[config.mk]
export PLATFORM = asap7
export DESIGN_NAME = obstacle_sequencer_flat
export DESIGN_NICKNAME = d
export VERILOG_FILES = /design/src/rtl/obstacle_sequencer_if.sv /design/src/rtl/obstacle_sequencer.sv /design/src/flat_wrapper.sv
export SDC_FILE = /design/constraint.sdc
export NUM_CORES = 1
export LEC_CHECK = 0
export BUFFER_PORTS_ARGS = -buffer_cell BUFx2_ASAP7_75t_R
export CORE_AREA = 1 1 11.8 12
export CORNER = TC
export DETAILED_ROUTE_END_ITERATION = 12
export DIE_AREA = 0 0 12.8 13
export HOLD_SLACK_MARGIN = 10.0
export PLACE_DENSITY = 0.81
export SKIP_LAST_GASP = 1
export SYNTH_ARGS = -nofsm -noshare
export SYNTH_HDL_FRONTEND = slang
export SYNTH_SLANG_ARGS = --single-unit
[constraint.sdc]
# times in ps, capacitances in fF
create_clock -name clk -period 280 [get_ports clk]
set_input_delay 28 -clock clk [delete_from_list [all_inputs] [get_ports clk]]
set_output_delay 28 -clock clk [all_outputs]
set_load 1 [all_outputs]
[src/rtl/obstacle_sequencer_if.sv]
`default_nettype none
// ============================================================================
// Module      : obstacle_sequencer_if
// Description : Position-ROM bus and obstacle output bundle of the obstacle
//               sequencer. The master side is the sequencer; the slave side
//               supplies ROM data and consumes obstacle positions.
// Revision    : 1.0 - initial release
// ============================================================================
interface obstacle_sequencer_if;
  logic [2:0] rom_index;
  logic [9:0] rom_x0;
  logic [9:0] rom_y0;
  logic [9:0] rom_x1;
  logic [9:0] rom_y1;
  logic [9:0] obs_x0;
  logic [9:0] obs_y0;
  logic [9:0] obs_x1;
  logic [9:0] obs_y1;
  logic       obs_valid;
  logic [7:0] wave_count;

  modport master (
    output rom_index,
    input  rom_x0, rom_y0, rom_x1, rom_y1,
    output obs_x0, obs_y0, obs_x1, obs_y1,
    output obs_valid,
    output wave_count
  );

  modport slave (
    input  rom_index,
    output rom_x0, rom_y0, rom_x1, rom_y1,
    input  obs_x0, obs_y0, obs_x1, obs_y1,
    input  obs_valid,
    input  wave_count
  );
endinterface
`default_nettype wire

[src/rtl/obstacle_sequencer.sv]
`default_nettype none
// ============================================================================
// Module      : obstacle_sequencer
// Description : Spawns waves of two obstacles from a pseudo-randomly chosen
//               position-ROM pattern, scrolls them down the road once per
//               frame and waits a fixed number of frames between waves.
// Revision    : 1.0 - initial release
// ============================================================================
module obstacle_sequencer #(
  parameter logic [9:0] Y_LIMIT    = 10'd480,
  parameter logic [7:0] GAP_FRAMES = 8'd30
) (
  input  wire logic           clk,
  input  wire logic           rst_n,
  input  wire logic           enable,
  input  wire logic           frame_tick,
  input  wire logic [3:0]     speed,
  obstacle_sequencer_if.master bus
);

  localparam logic [1:0] c_IDLE = 2'd0;
  localparam logic [1:0] c_LOAD = 2'd1;
  localparam logic [1:0] c_RUN  = 2'd2;
  localparam logic [1:0] c_GAP  = 2'd3;

  logic [1:0] r_state;
  logic [7:0] r_lfsr;
  logic [7:0] r_gap_cnt;
  logic [2:0] r_rom_index;
  logic [9:0] r_obs_x0;
  logic [9:0] r_obs_y0;
  logic [9:0] r_obs_x1;
  logic [9:0] r_obs_y1;
  logic       r_obs_valid;
  logic [7:0] r_wave_count;

  logic [2:0] w_map_idx;
  logic [9:0] w_y0_nxt;
  logic [9:0] w_y1_nxt;
  logic       w_wave_done;
  logic [7:0] w_gap_nxt;

  // Only six patterns exist; fold LFSR values 6 and 7 onto patterns 0 and 1.
  assign w_map_idx = (r_lfsr[2:0] < 3'd6) ? r_lfsr[2:0] : {2'b00, r_lfsr[0]};

  // An obstacle at or below the road edge is parked; y < Y_LIMIT <= 1008
  // guarantees the adder cannot wrap.
  assign w_y0_nxt    = (r_obs_y0 < Y_LIMIT) ? (r_obs_y0 + {6'd0, speed}) : r_obs_y0;
  assign w_y1_nxt    = (r_obs_y1 < Y_LIMIT) ? (r_obs_y1 + {6'd0, speed}) : r_obs_y1;
  assign w_wave_done = (w_y0_nxt >= Y_LIMIT) && (w_y1_nxt >= Y_LIMIT);
  assign w_gap_nxt   = r_gap_cnt + 8'd1;

  assign bus.rom_index  = r_rom_index;
  assign bus.obs_x0     = r_obs_x0;
  assign bus.obs_y0     = r_obs_y0;
  assign bus.obs_x1     = r_obs_x1;
  assign bus.obs_y1     = r_obs_y1;
  assign bus.obs_valid  = r_obs_valid;
  assign bus.wave_count = r_wave_count;

  // Free-running pattern-select LFSR, independent of enable.
  always_ff @(posedge clk or negedge rst_n) begin
    if (!rst_n) begin
      r_lfsr <= 8'h01;
    end else begin
      r_lfsr <= {r_lfsr[6:0], r_lfsr[7] ^ r_lfsr[5] ^ r_lfsr[4] ^ r_lfsr[3]};
    end
  end

  // Wave FSM: select pattern, load it, scroll it, then count off the gap.
  always_ff @(posedge clk or negedge rst_n) begin
    if (!rst_n) begin
      r_state      <= c_IDLE;
      r_gap_cnt    <= 8'd0;
      r_rom_index  <= 3'd0;
      r_obs_x0     <= 10'd0;
      r_obs_y0     <= 10'd0;
      r_obs_x1     <= 10'd0;
      r_obs_y1     <= 10'd0;
      r_obs_valid  <= 1'b0;
      r_wave_count <= 8'd0;
    end else if (!enable) begin
      // Disable wins over any frame tick; positions and count are kept.
      r_state     <= c_IDLE;
      r_obs_valid <= 1'b0;
      r_gap_cnt   <= 8'd0;
    end else begin
      case (r_state)
        c_IDLE: begin
          r_rom_index <= w_map_idx;
          r_state     <= c_LOAD;
        end
        c_LOAD: begin
          r_obs_x0    <= bus.rom_x0;
          r_obs_y0    <= bus.rom_y0;
          r_obs_x1    <= bus.rom_x1;
          r_obs_y1    <= bus.rom_y1;
          r_obs_valid <= 1'b1;
          if (r_wave_count != 8'hFF) begin
            r_wave_count <= r_wave_count + 8'd1;
          end
          r_state <= c_RUN;
        end
        c_RUN: begin
          if (frame_tick) begin
            r_obs_y0 <= w_y0_nxt;
            r_obs_y1 <= w_y1_nxt;
            if (w_wave_done) begin
              r_state     <= c_GAP;
              r_obs_valid <= 1'b0;
              r_gap_cnt   <= 8'd0;
            end
          end
        end
        c_GAP: begin
          if (frame_tick) begin
            if (w_gap_nxt == GAP_FRAMES) begin
              r_rom_index <= w_map_idx;
              r_gap_cnt   <= 8'd0;
              r_state     <= c_LOAD;
            end else begin
              r_gap_cnt <= w_gap_nxt;
            end
          end
        end
        default: begin
          r_state <= c_IDLE;
        end
      endcase
    end
  end

endmodule
`default_nettype wire

[src/flat_wrapper.sv]
// flat-port wrapper written by rule: the top's interface ports become plain ports
module obstacle_sequencer_flat 
#(
  parameter logic [9:0] Y_LIMIT    = 10'd480,
  parameter logic [7:0] GAP_FRAMES = 8'd30
)
  (clk, rst_n, enable, frame_tick, speed, bus_rom_index, bus_rom_x0, bus_rom_y0, bus_rom_x1, bus_rom_y1, bus_obs_x0, bus_obs_y0, bus_obs_x1, bus_obs_y1, bus_obs_valid, bus_wave_count);
  obstacle_sequencer_if bus_i ();
  input  wire logic clk;
  input  wire logic rst_n;
  input  wire logic enable;
  input  wire logic frame_tick;
  input  wire logic [3:0] speed;
  output wire logic [$bits(bus_i.rom_index)-1:0] bus_rom_index;
  input wire logic [$bits(bus_i.rom_x0)-1:0] bus_rom_x0;
  input wire logic [$bits(bus_i.rom_y0)-1:0] bus_rom_y0;
  input wire logic [$bits(bus_i.rom_x1)-1:0] bus_rom_x1;
  input wire logic [$bits(bus_i.rom_y1)-1:0] bus_rom_y1;
  output wire logic [$bits(bus_i.obs_x0)-1:0] bus_obs_x0;
  output wire logic [$bits(bus_i.obs_y0)-1:0] bus_obs_y0;
  output wire logic [$bits(bus_i.obs_x1)-1:0] bus_obs_x1;
  output wire logic [$bits(bus_i.obs_y1)-1:0] bus_obs_y1;
  output wire logic [$bits(bus_i.obs_valid)-1:0] bus_obs_valid;
  output wire logic [$bits(bus_i.wave_count)-1:0] bus_wave_count;
  assign bus_rom_index = bus_i.rom_index;
  assign bus_i.rom_x0 = bus_rom_x0;
  assign bus_i.rom_y0 = bus_rom_y0;
  assign bus_i.rom_x1 = bus_rom_x1;
  assign bus_i.rom_y1 = bus_rom_y1;
  assign bus_obs_x0 = bus_i.obs_x0;
  assign bus_obs_y0 = bus_i.obs_y0;
  assign bus_obs_x1 = bus_i.obs_x1;
  assign bus_obs_y1 = bus_i.obs_y1;
  assign bus_obs_valid = bus_i.obs_valid;
  assign bus_wave_count = bus_i.wave_count;
  obstacle_sequencer #(.Y_LIMIT(Y_LIMIT), .GAP_FRAMES(GAP_FRAMES)) u_core (.clk(clk), .rst_n(rst_n), .enable(enable), .frame_tick(frame_tick), .speed(speed), .bus(bus_i));
endmodule
## Yosys cells after proc, flatten, opt, wreduce, memory -nomap -nowiden

Cells that the tools add are included.

| cells by class | value |
|---|---|
| reduce and logical (&&, ||, !) cells | 11 |
| eq/ne operators | 14 |
| add/sub/neg operators | 4 |
| muxes and demuxes | 26 |
| bitwise gates (word level) | 3 |
| order comparisons | 5 |

Operator list:

| operator | count |
|---|---|
| $mux W10 | 4 |
| $mux W8 | 5 |
| $pmux W10 S2 | 2 |
| $add A10 B4 Y10 | 2 |
| $ge A10 B9 Y1 const B | 2 |
| $lt A10 B9 Y1 const B | 2 |
| $add A8 B1 Y8 const B | 2 |
| $pmux W8 S2 | 1 |
| $reduce_and A4 Y1 | 3 |
| $mux W2 | 5 |
| $mux W3 | 3 |
| $reduce_and A3 Y1 | 3 |
| $eq A8 B5 Y1 const B | 1 |
| $ne A8 B8 Y1 const B | 1 |
| $pmux W2 S4 | 1 |
| $ne A3 B1 Y1 const B | 2 |
| $ne A3 B2 Y1 const B | 2 |
| $ne A3 B3 Y1 const B | 2 |
| $pmux W3 S2 | 1 |
| $eq A2 B2 Y1 const B | 2 |
| $ne A2 B2 Y1 const B | 2 |
| $reduce_bool A2 Y1 | 2 |
| $lt A3 B3 Y1 const B | 1 |
| $mux W1 | 3 |
| 7 further kinds | 9 |

| word-level totals | value |
|---|---|
| output and inout bits | 52 |
| flip-flop bits (word level) | 70 |
| bits of input ports | 48 |
| logic and storage cells | 73 |

## Logic depth before layout (Yosys ltp)

Gate-level depths: netlist of run 1.

| logic depth | value |
|---|---|
| depth in word-level cells | 8 |
| gate-level depth with buffers | 9 |
| depth with buffers taken out | 8 |

## Worst setup path before layout of run 1

Ideal clock, no wire load.

| path | value |
|---|---|
| path type | reg-to-reg |
| from | register u_core.r_obs_y1[0] (netlist: u_core.bus.obs_y1[0]) |
| to | register u_core.r_obs_y1[8] (netlist: u_core.bus.obs_y1[8]) |
| slack | -41.8 ps |
| data required time | 261.2 ps |
| stages on the path, launching flop included | 10 |
| setup time | 18.8 ps |
| data arrival time | 303.0 ps |
| path through | DFFASRHQNx1 INVx1 AND2x2 FAx1 AO21x1 AO221x2 BUFx6f OR5x2 AOI21x1 OA22x2 |

| on the way | value |
|---|---|
| longest elaborated chain between the ends | 4 |
| elaborated cells on any way between the ends | 5 |
| those cells by class | 1 x add/sub; 1 x order compare; 3 x mux |

Ends and longest elaborated chain:

| element | RTL line | text |
|---|---|---|
| start, declared | obstacle_sequencer.sv:33 | `logic [9:0] r_obs_y1;` |
| start signal, assigned | obstacle_sequencer.sv:97 | `r_obs_y1 <= bus.rom_y1;` |
| start signal, assigned | obstacle_sequencer.sv:107 | `r_obs_y1 <= w_y1_nxt;` |
| $add A10 B4 Y10 / $lt A10 B9 Y1 (equally long branches) | obstacle_sequencer.sv:49 | `assign w_y1_nxt = (r_obs_y1 < Y_LIMIT) ? (r_obs_y1 + {6'd0, speed}) : r_obs_y1;` |
| $mux W10 * | obstacle_sequencer.sv:49 |  |
| $mux W10 * | obstacle_sequencer.sv:105 | `if (frame_tick) begin` |
| $pmux W10 S2 * | obstacle_sequencer.sv:88 | `case (r_state)` |

Mark *: on every way between the ends. The rest lies on a longest branch, timed or not. The select of a mux whose other input is x is not followed.
A chain may end at the register's enable or synchronous reset.

## Final worst setup path of run 1

Same ends and word-level chain as after synthesis.

==> results of run 1 <==
## sequential cells by signal, indices dropped and copies added (netlist names)
register	cells
u_core.bus.obs_valid	1
u_core.bus.obs_x0	10
u_core.bus.obs_x1	10
u_core.bus.obs_y0	10
u_core.bus.obs_y1	10
u_core.bus.rom_index	3
u_core.bus.wave_count	8
u_core.r_gap_cnt	8
u_core.r_lfsr	8
u_core.r_state	2
## metal layers
| layer | wire length, µm | global-route usage (%) |
|---|---|---|
| M2 | 409 | 20.5 |
| M3 | 710 | 22.4 |
| M4 | 154 | 2.94 |
| M5 | 62 | 3.72 |
| M6 | 0 | 0 |
| M7 | 0 | 0 |
## logic make-up (layout without fill, tap and decap cells)
logic type	after synthesis	in the layout	share of synthesized area, %
fa+ha+maj	4	4	1.30
buf+inv	91	281	8.22
xor+xnor	15	15	4.24
compound gates	119	119	23.6
simple gates	101	101	16.1
other cells	1	70	0.0766
flops	70	70	46.5
## final cells by class
cell class	instances	area share [%]
sequential	70	34.3
multi-input combinational	239	33.4
timing repair buffer	192	19.2
inverter	74	4.22
tie	70	3.96
tap	80	3.02
clock buffer	10	1.41
clock inverter	5	0.547
## metrics by stage
| step | hold slack (ps) | std cells | power [mW] | TNS [ps] | cell area, µm² |
|---|---|---|---|---|---|
| 2_1_floorplan | 1.33 | 470 | 0.750 | -362 | 60.1 |
| 3_3_place_gp | 47.4 | 673 | 0.938 | -85.8 | 72.0 |
| 3_5_place_dp | 47.5 | 673 | 0.948 | -156 | 72.0 |
| 4_1_cts | 13.7 | 738 | 1.15 | -226 | 77.2 |
| 5_1_grt | 12.1 | 740 | 1.20 | -408 | 77.3 |
| 6_report | 15.7 | 740 | 1.15 | -318 | 77.3 |
## synthesized netlist by cell type
master        n
OR5x2         1
OAI21x1       9
TIEHIx1       1
XNOR2x2      11
AND4x1        7
OA31x2        1
AO211x2       2
OR4x2         3
DFFASRHQNx1  70
OR4x1         2
BUFx6f        2
AOI22x1       6
MAJx2         1
AO22x2        5
AO31x2        1
AND3x1       13
OAI22x1       5
AO22x1        4
BUFx3         3
FAx1          3
XOR2x2        3
AND5x1        1
AOI21x1       7
AO21x1       52
OR3x1        13
AND2x2       35
NAND2x1      12
AOI211x1      2
OA21x2        8
AO32x1       10
AO221x2       2
OA211x2       4
OA22x2        1
OR2x2         2
AND4x2        1
INVx1        72
OR5x1         1
NOR2x1       10
BUFx2        12
XNOR2x1       1
INVx2         2
## worst min-delay path: cells and delay by family
family          cells  cell delay (ps)
buf+inv             2               32
simple gates        1               18
compound gates      1               17
## power by group
part	total [mW]	internal, mW	switching (mW)
logic	0.560	0.287	0.274
registers	0.407	0.355	0.0516
clock network	0.188	0.0785	0.109
## timing repair
item / in CTS / in global routing
hold endpoints to repair: 63 / 0
setup buffers: 1 / 2
pin swaps: 1 / 1
resized for setup: 0 / 1
hold buffers: 49 / 0
setup endpoints to repair: 16 / 18
## path summary, 6_finish.rpt
kind / slack (ps) / cells past startpoint / to
min in group asynchronous: 27 / 5 / u_core.r_lfsr[0]
setup reg to reg: -32 / 8 / u_core.bus.obs_y1[8]
hold / removal: 16 / 4 / u_core.bus.obs_x1[9]
hold reg to reg: 46 / 1 / u_core.r_lfsr[7]
max in group asynchronous: 198 / 5 / u_core.r_lfsr[1]
setup / recovery: -32 / 8 / u_core.bus.obs_y1[8]
==> summary.txt, run 1 <==
Setup path
  – Critical path startpoint: u_core.bus.obs_y1[0]
  – Crit path kind: reg2reg
  – RR Startpoint: u_core.bus.obs_y1[0]
  – Critical Path RT: about 330 ps
  – Slowest-stage cell, CP: DFFASRHQNx1
  – Worst path max stage delay: ~65 ps
  – WP buf/inv: 1
  – Critical path startpoint category: flop
  – Crit-path cells: INVx1 -> AND2x2 -> FAx1 -> AO21x1 -> AO221x2 -> OR5x2 -> AOI21x1 -> OA22x2
  – Arrival @ worst endpoint: 358 ps
  – Critical path capture point type: flop
  – CP top delay family: compound AO/OA/AOI/OAI gates
  – Worst-path fanout max: 4

Global routing
  – Number of global-route vias before repair: 4755
  – Largest net degree at the start of global routing: 26
  – Grt total ovfl: 0
  – Gr usage total: 10.2%
  – First-pass GRT wire length: 2190 µm

Die
  – Starting Density: 49.2%
  – Core area: roughly 120 µm²
  – Die area: 166 µm²
  – # rows: 40
  – Width of the die: 12.8 µm
  – Io pins: 100
  – Die Y: 13 µm

Layout
  – FF+latch area: 26.5 µm²
  – Synthesis-to-layout area growth: 35.5%
  – Multi-input gate area: 25.8 µm²
  – Most common cell after layout, fill and taps aside: BUFx2
  – Layout Nets: 707
  – Most frequent cells in the layout: 148 x BUFx2, 72 x INVx1, 70 x DFFASRHQNx1, 70 x TIEHIx1, 52 x AO21x1
  – Diode count: 0
  – Share of post-route cells with drive strength above 1: 44.1%
  – Fillcell total: 613
  – Final Core Density: roughly two thirds

Yosys
  – Synthesized area per cell: 0.142 µm²
  – Top-area cell type share of the netlist area: 46.5%
  – Sequential share of the synthesized area: 46.5%
  – Largest cells by area after synthesis: DFFASRHQNx1 46%, AO21x1 8.0%, INVx1 5.5%
  – #FFs+latches synth: 70
  – Leading area contributor after synthesis: DFFASRHQNx1
  – Post-Syn Area: about 57 µm²
  – Mapped Cells: 401
  – Count of cell types in the netlist: 41
  – YS warnings: 1

Detailed routing
  – Post-DR wirelength/cell: 1.81 µm
  – Pre-antenna DRT Iters: 4
  – Drc violations: 0
  – Antenna-violating nets left: 0
  – Routed vias: 4762
  – Routed vias/inst: around 6.4
  – DRT iter0 DRCs: 95
  – Drt total wl: 1340 µm

Hold path
  – Min-Delay Path Class: in2reg
  – HP Start: bus_rom_x1[9]

Clocking
  – Clk Latency, worst-skew pair: 63 ps
  – Number of buffers created by CTS: 9
  – Clk buf depth: 2
  – CTS tree: done
  – CTS root buffer: BUFx4
  – CTS H-tree lvls: 3
  – Clock transition at path regs: 23 ps
  – CTS Sinks: 70

Place
  – Pre-CTS WS: -21.1 ps
  – Hpwl dp: around 1000 µm
  – Routability cong.: between 0.5 and 0.6
  – Count of input and output buffers: between 90 and 100

Power
  – Pwr dens: 14900 mW/mm²
  – LEAKAGE: 55.6 nW
  – Peak supply drop: 0.00589 V

Run
  – Max capacitance violation total: 0

Timing
  – Crit share post-route: 111%
  – RSZ-0062 raised after global routing: yes
  – Final hold vios: 0
  – Slew @ Worst Pin: ~110 ps
  – Fin Clk Skew: around 3.9 ps
  – Endpoints failing setup: 16
  – Fmax: 3210 MHz
  – Worst slew margin: 66.6%
  – Crit path time final: slightly above 300 ps
  – Fin. max-slew vios: 0
  – Setup ws final: -31.8 ps

Status
  – Status: complete, but fails checks
  – Failing checks: negative setup slack
Power figures use the tool's default switching activity.
==> run 2, diff against run 1 <==
Settings changed: BUFFER_PORTS_ARGS -buffer_cell BUFx2_ASAP7_75t_R to -buffer_cell BUFx3_ASAP7_75t_R, GPL_TIMING_DRIVEN from default to 0.
==> summary.txt, run 2 (synthesis results as in run 1) <==
Status
  – Status: complete, but fails checks
  – Failing checks: negative setup slack

Power
  – Pwr dens: 15500 mW/mm²
  – Peak supply drop: just under 0.006 V
  – Design Power: 1.21 mW
  – LEAKAGE: 57.8 nW

Detailed routing
  – Routed vias/inst: 6.46
  – Antenna-violating nets left: 0
  – Drc violations: 0
  – Drt total wl: between 1000 and 1500 µm
  – Routed vias: between 4000 and 5000
  – Pre-antenna DRT Iters: 4
  – Post-DR wirelength/cell: roughly 1.8 µm
  – DRT iter0 DRCs: 84

Place
  – Routability cong.: 0.557
  – Pre-CTS WS: -52.3 ps
  – Hpwl dp: 959 µm
  – Count of input and output buffers: 98

Die
  – # rows: 40
  – Die area: 166 µm²
  – Width of the die: 12.8 µm
  – Die Y: 13 µm
  – Core area: 116 µm²
  – Starting Density: 49.2%
  – Io pins: 100

Timing
  – Worst hold margin: 14.5 ps
  – Fmax: 3170 MHz
  – Slew @ Worst Pin: approximately 240 ps
  – Setup TNS: -364 ps
  – Setup ws final: -35.4 ps
  – Crit path time final: between 300 and 400 ps
  – Final hold vios: 0
  – Endpoints failing setup: 16
  – Crit share post-route: 113%
  – RSZ-0062 raised after global routing: yes
  – Fin Clk Skew: 3.85 ps
  – Fin. max-slew vios: 0
  – Worst slew margin: 25.6%

Setup path
  – R2R Setup Slk: -35 ps
  – RR Endpoint: u_core.bus.obs_y1[8]
  – R2R cell count: 8
  – Critical path capture point type: flop
  – Critical path depth: 8
  – Arrival @ worst endpoint: about 360 ps
  – Crit path kind: reg2reg
  – RR Startpoint: u_core.bus.obs_y1[0]
  – Critical Path RT: roughly 330 ps
  – Worst-path fanout max: 5
  – WP buf/inv: 1
  – Crit-path cells: INVx1 -> AND2x2 -> FAx1 -> AO21x1 -> AO221x2 -> OR5x2 -> AOI21x1 -> OA22x2
  – Slowest-stage cell, CP: DFFASRHQNx1
  – CP top delay family: compound AO/OA/AOI/OAI gates
  – Worst path max stage delay: 65 ps
  – Critical path startpoint category: flop

Clocking
  – CTS Sinks: 70
  – Clock transition at path regs: 23 ps
  – Clk Latency, worst-skew pair: 63 ps
  – Number of buffers created by CTS: 9
  – CTS root buffer: BUFx4
  – CTS H-tree lvls: 3
  – Clk buf depth: 2
  – CTS tree: done

Global routing
  – Largest net degree at the start of global routing: 71
  – Gr usage total: 9.97%
  – Number of global-route vias before repair: roughly 4700
  – First-pass GRT wire length: between 2000 and 2500 µm
  – Grt total ovfl: 0

Run
  – Max capacitance violation total: 0

Layout
  – Diode count: 0
  – Synthesis-to-layout area growth: 36.7%
  – Final Core Density: 67.2%
  – Layout Nets: slightly below 700
  – Most frequent cells in the layout: 122 x BUFx3, 70 x INVx1, 70 x DFFASRHQNx1, 70 x TIEHIx1, 58 x BUFx2
  – Share of post-route cells with drive strength above 1: between 40% and 50%
  – Most common cell after layout, fill and taps aside: BUFx3

Hold path
  – Min-Delay Path Class: in2reg
  – HP Start: bus_rom_x1[8]
  – Hold path cells: 4
  – Hold EP: u_core.bus.obs_x1[8]
run 2: cell count changes in the layout (fill, tap and decap cells not counted):
cell,change
BUFx3,+81
INVx6,+1
INVx1,-2
AO32x1,+1
BUFx10,+2
AO32x2,-1
BUFx6f,-2
BUFx2,-90
INVx2,+1
INVx3,-2
INVx5,-2
INVx4,+2
BUFx4f,+1
run 2: cell type report:
cell class / instances / area [µm²]
buffer: 16 / 1.34
clock buffer: 13 / 1.57
clock inverter: 3 / 0.292
fill: 565 / 38.1
inverter: 74 / 3.31
multi-input combinational: 239 / 25.8
sequential: 70 / 26.5
tap: 80 / 2.33
tie: 70 / 3.06
timing repair buffer: 165 / 13.7
run 2: repair_timing:
item	4_1_cts	5_1_grt
pin swaps	5	6
resized for setup	2	4
endpoints found under the hold margin	90	3
setup buffers	10	10
setup endpoints to repair	30	22
hold buffers	46	1
run 2: metrics by stage:
stage	std cells	cell area, µm²
after floorplan	470	60.1
after global placement	648	71.0
after detailed placement	648	71.0
after CTS	719	77.0
after global routing	730	78.0
final	730	78.0
run 2: worst register-to-register path, stage by stage (launching register included):
cell and delay (ps):
DFFASRHQNx1 65, INVx1 19, AND2x2 26, FAx1 23, AO21x1 28, AO221x2 41, OR5x2 58, AOI21x1 14
OA22x2 26
run 2: routing by layer:
metal / vias to the layer above / share of wire (%) / track usage, % / wire, µm
M6: 0 / 0 / 0 / 0
M5: 0 / 6.0 / 4.24 / 79
M7: - / 0 / 0 / 0
M2: 2518 / 32 / 20.5 / 421
M4: 92 / 10 / 3.04 / 134
M3: 349 / 52 / 21.0 / 691
M1: 1760 / - / - / -
run 2: power breakdown:
part | total (mW) | switching [mW] | internal [mW]
clock network | 0.218 | 0.110 | 0.109
registers | 0.419 | 0.0635 | 0.355
logic | 0.572 | 0.262 | 0.310
total | 1.21 | 0.436 | 0.774
run 2: worst max-delay path by stage:
stage | end | start | slack, ps
CTS | u_core.bus.obs_y1[8] | u_core.bus.obs_y1[0] | -32
floorplan | u_core.bus.obs_y1[8] | u_core.bus.obs_y1[0] | -42
global route | u_core.bus.obs_y1[8] | u_core.bus.obs_y1[0] | -39
finish | u_core.bus.obs_y1[8] | u_core.bus.obs_y1[0] | -35
detailed placement | u_core.bus.obs_y1[8] | u_core.bus.obs_y1[0] | -52
global placement | u_core.bus.obs_y1[8] | u_core.bus.obs_y1[0] | -49
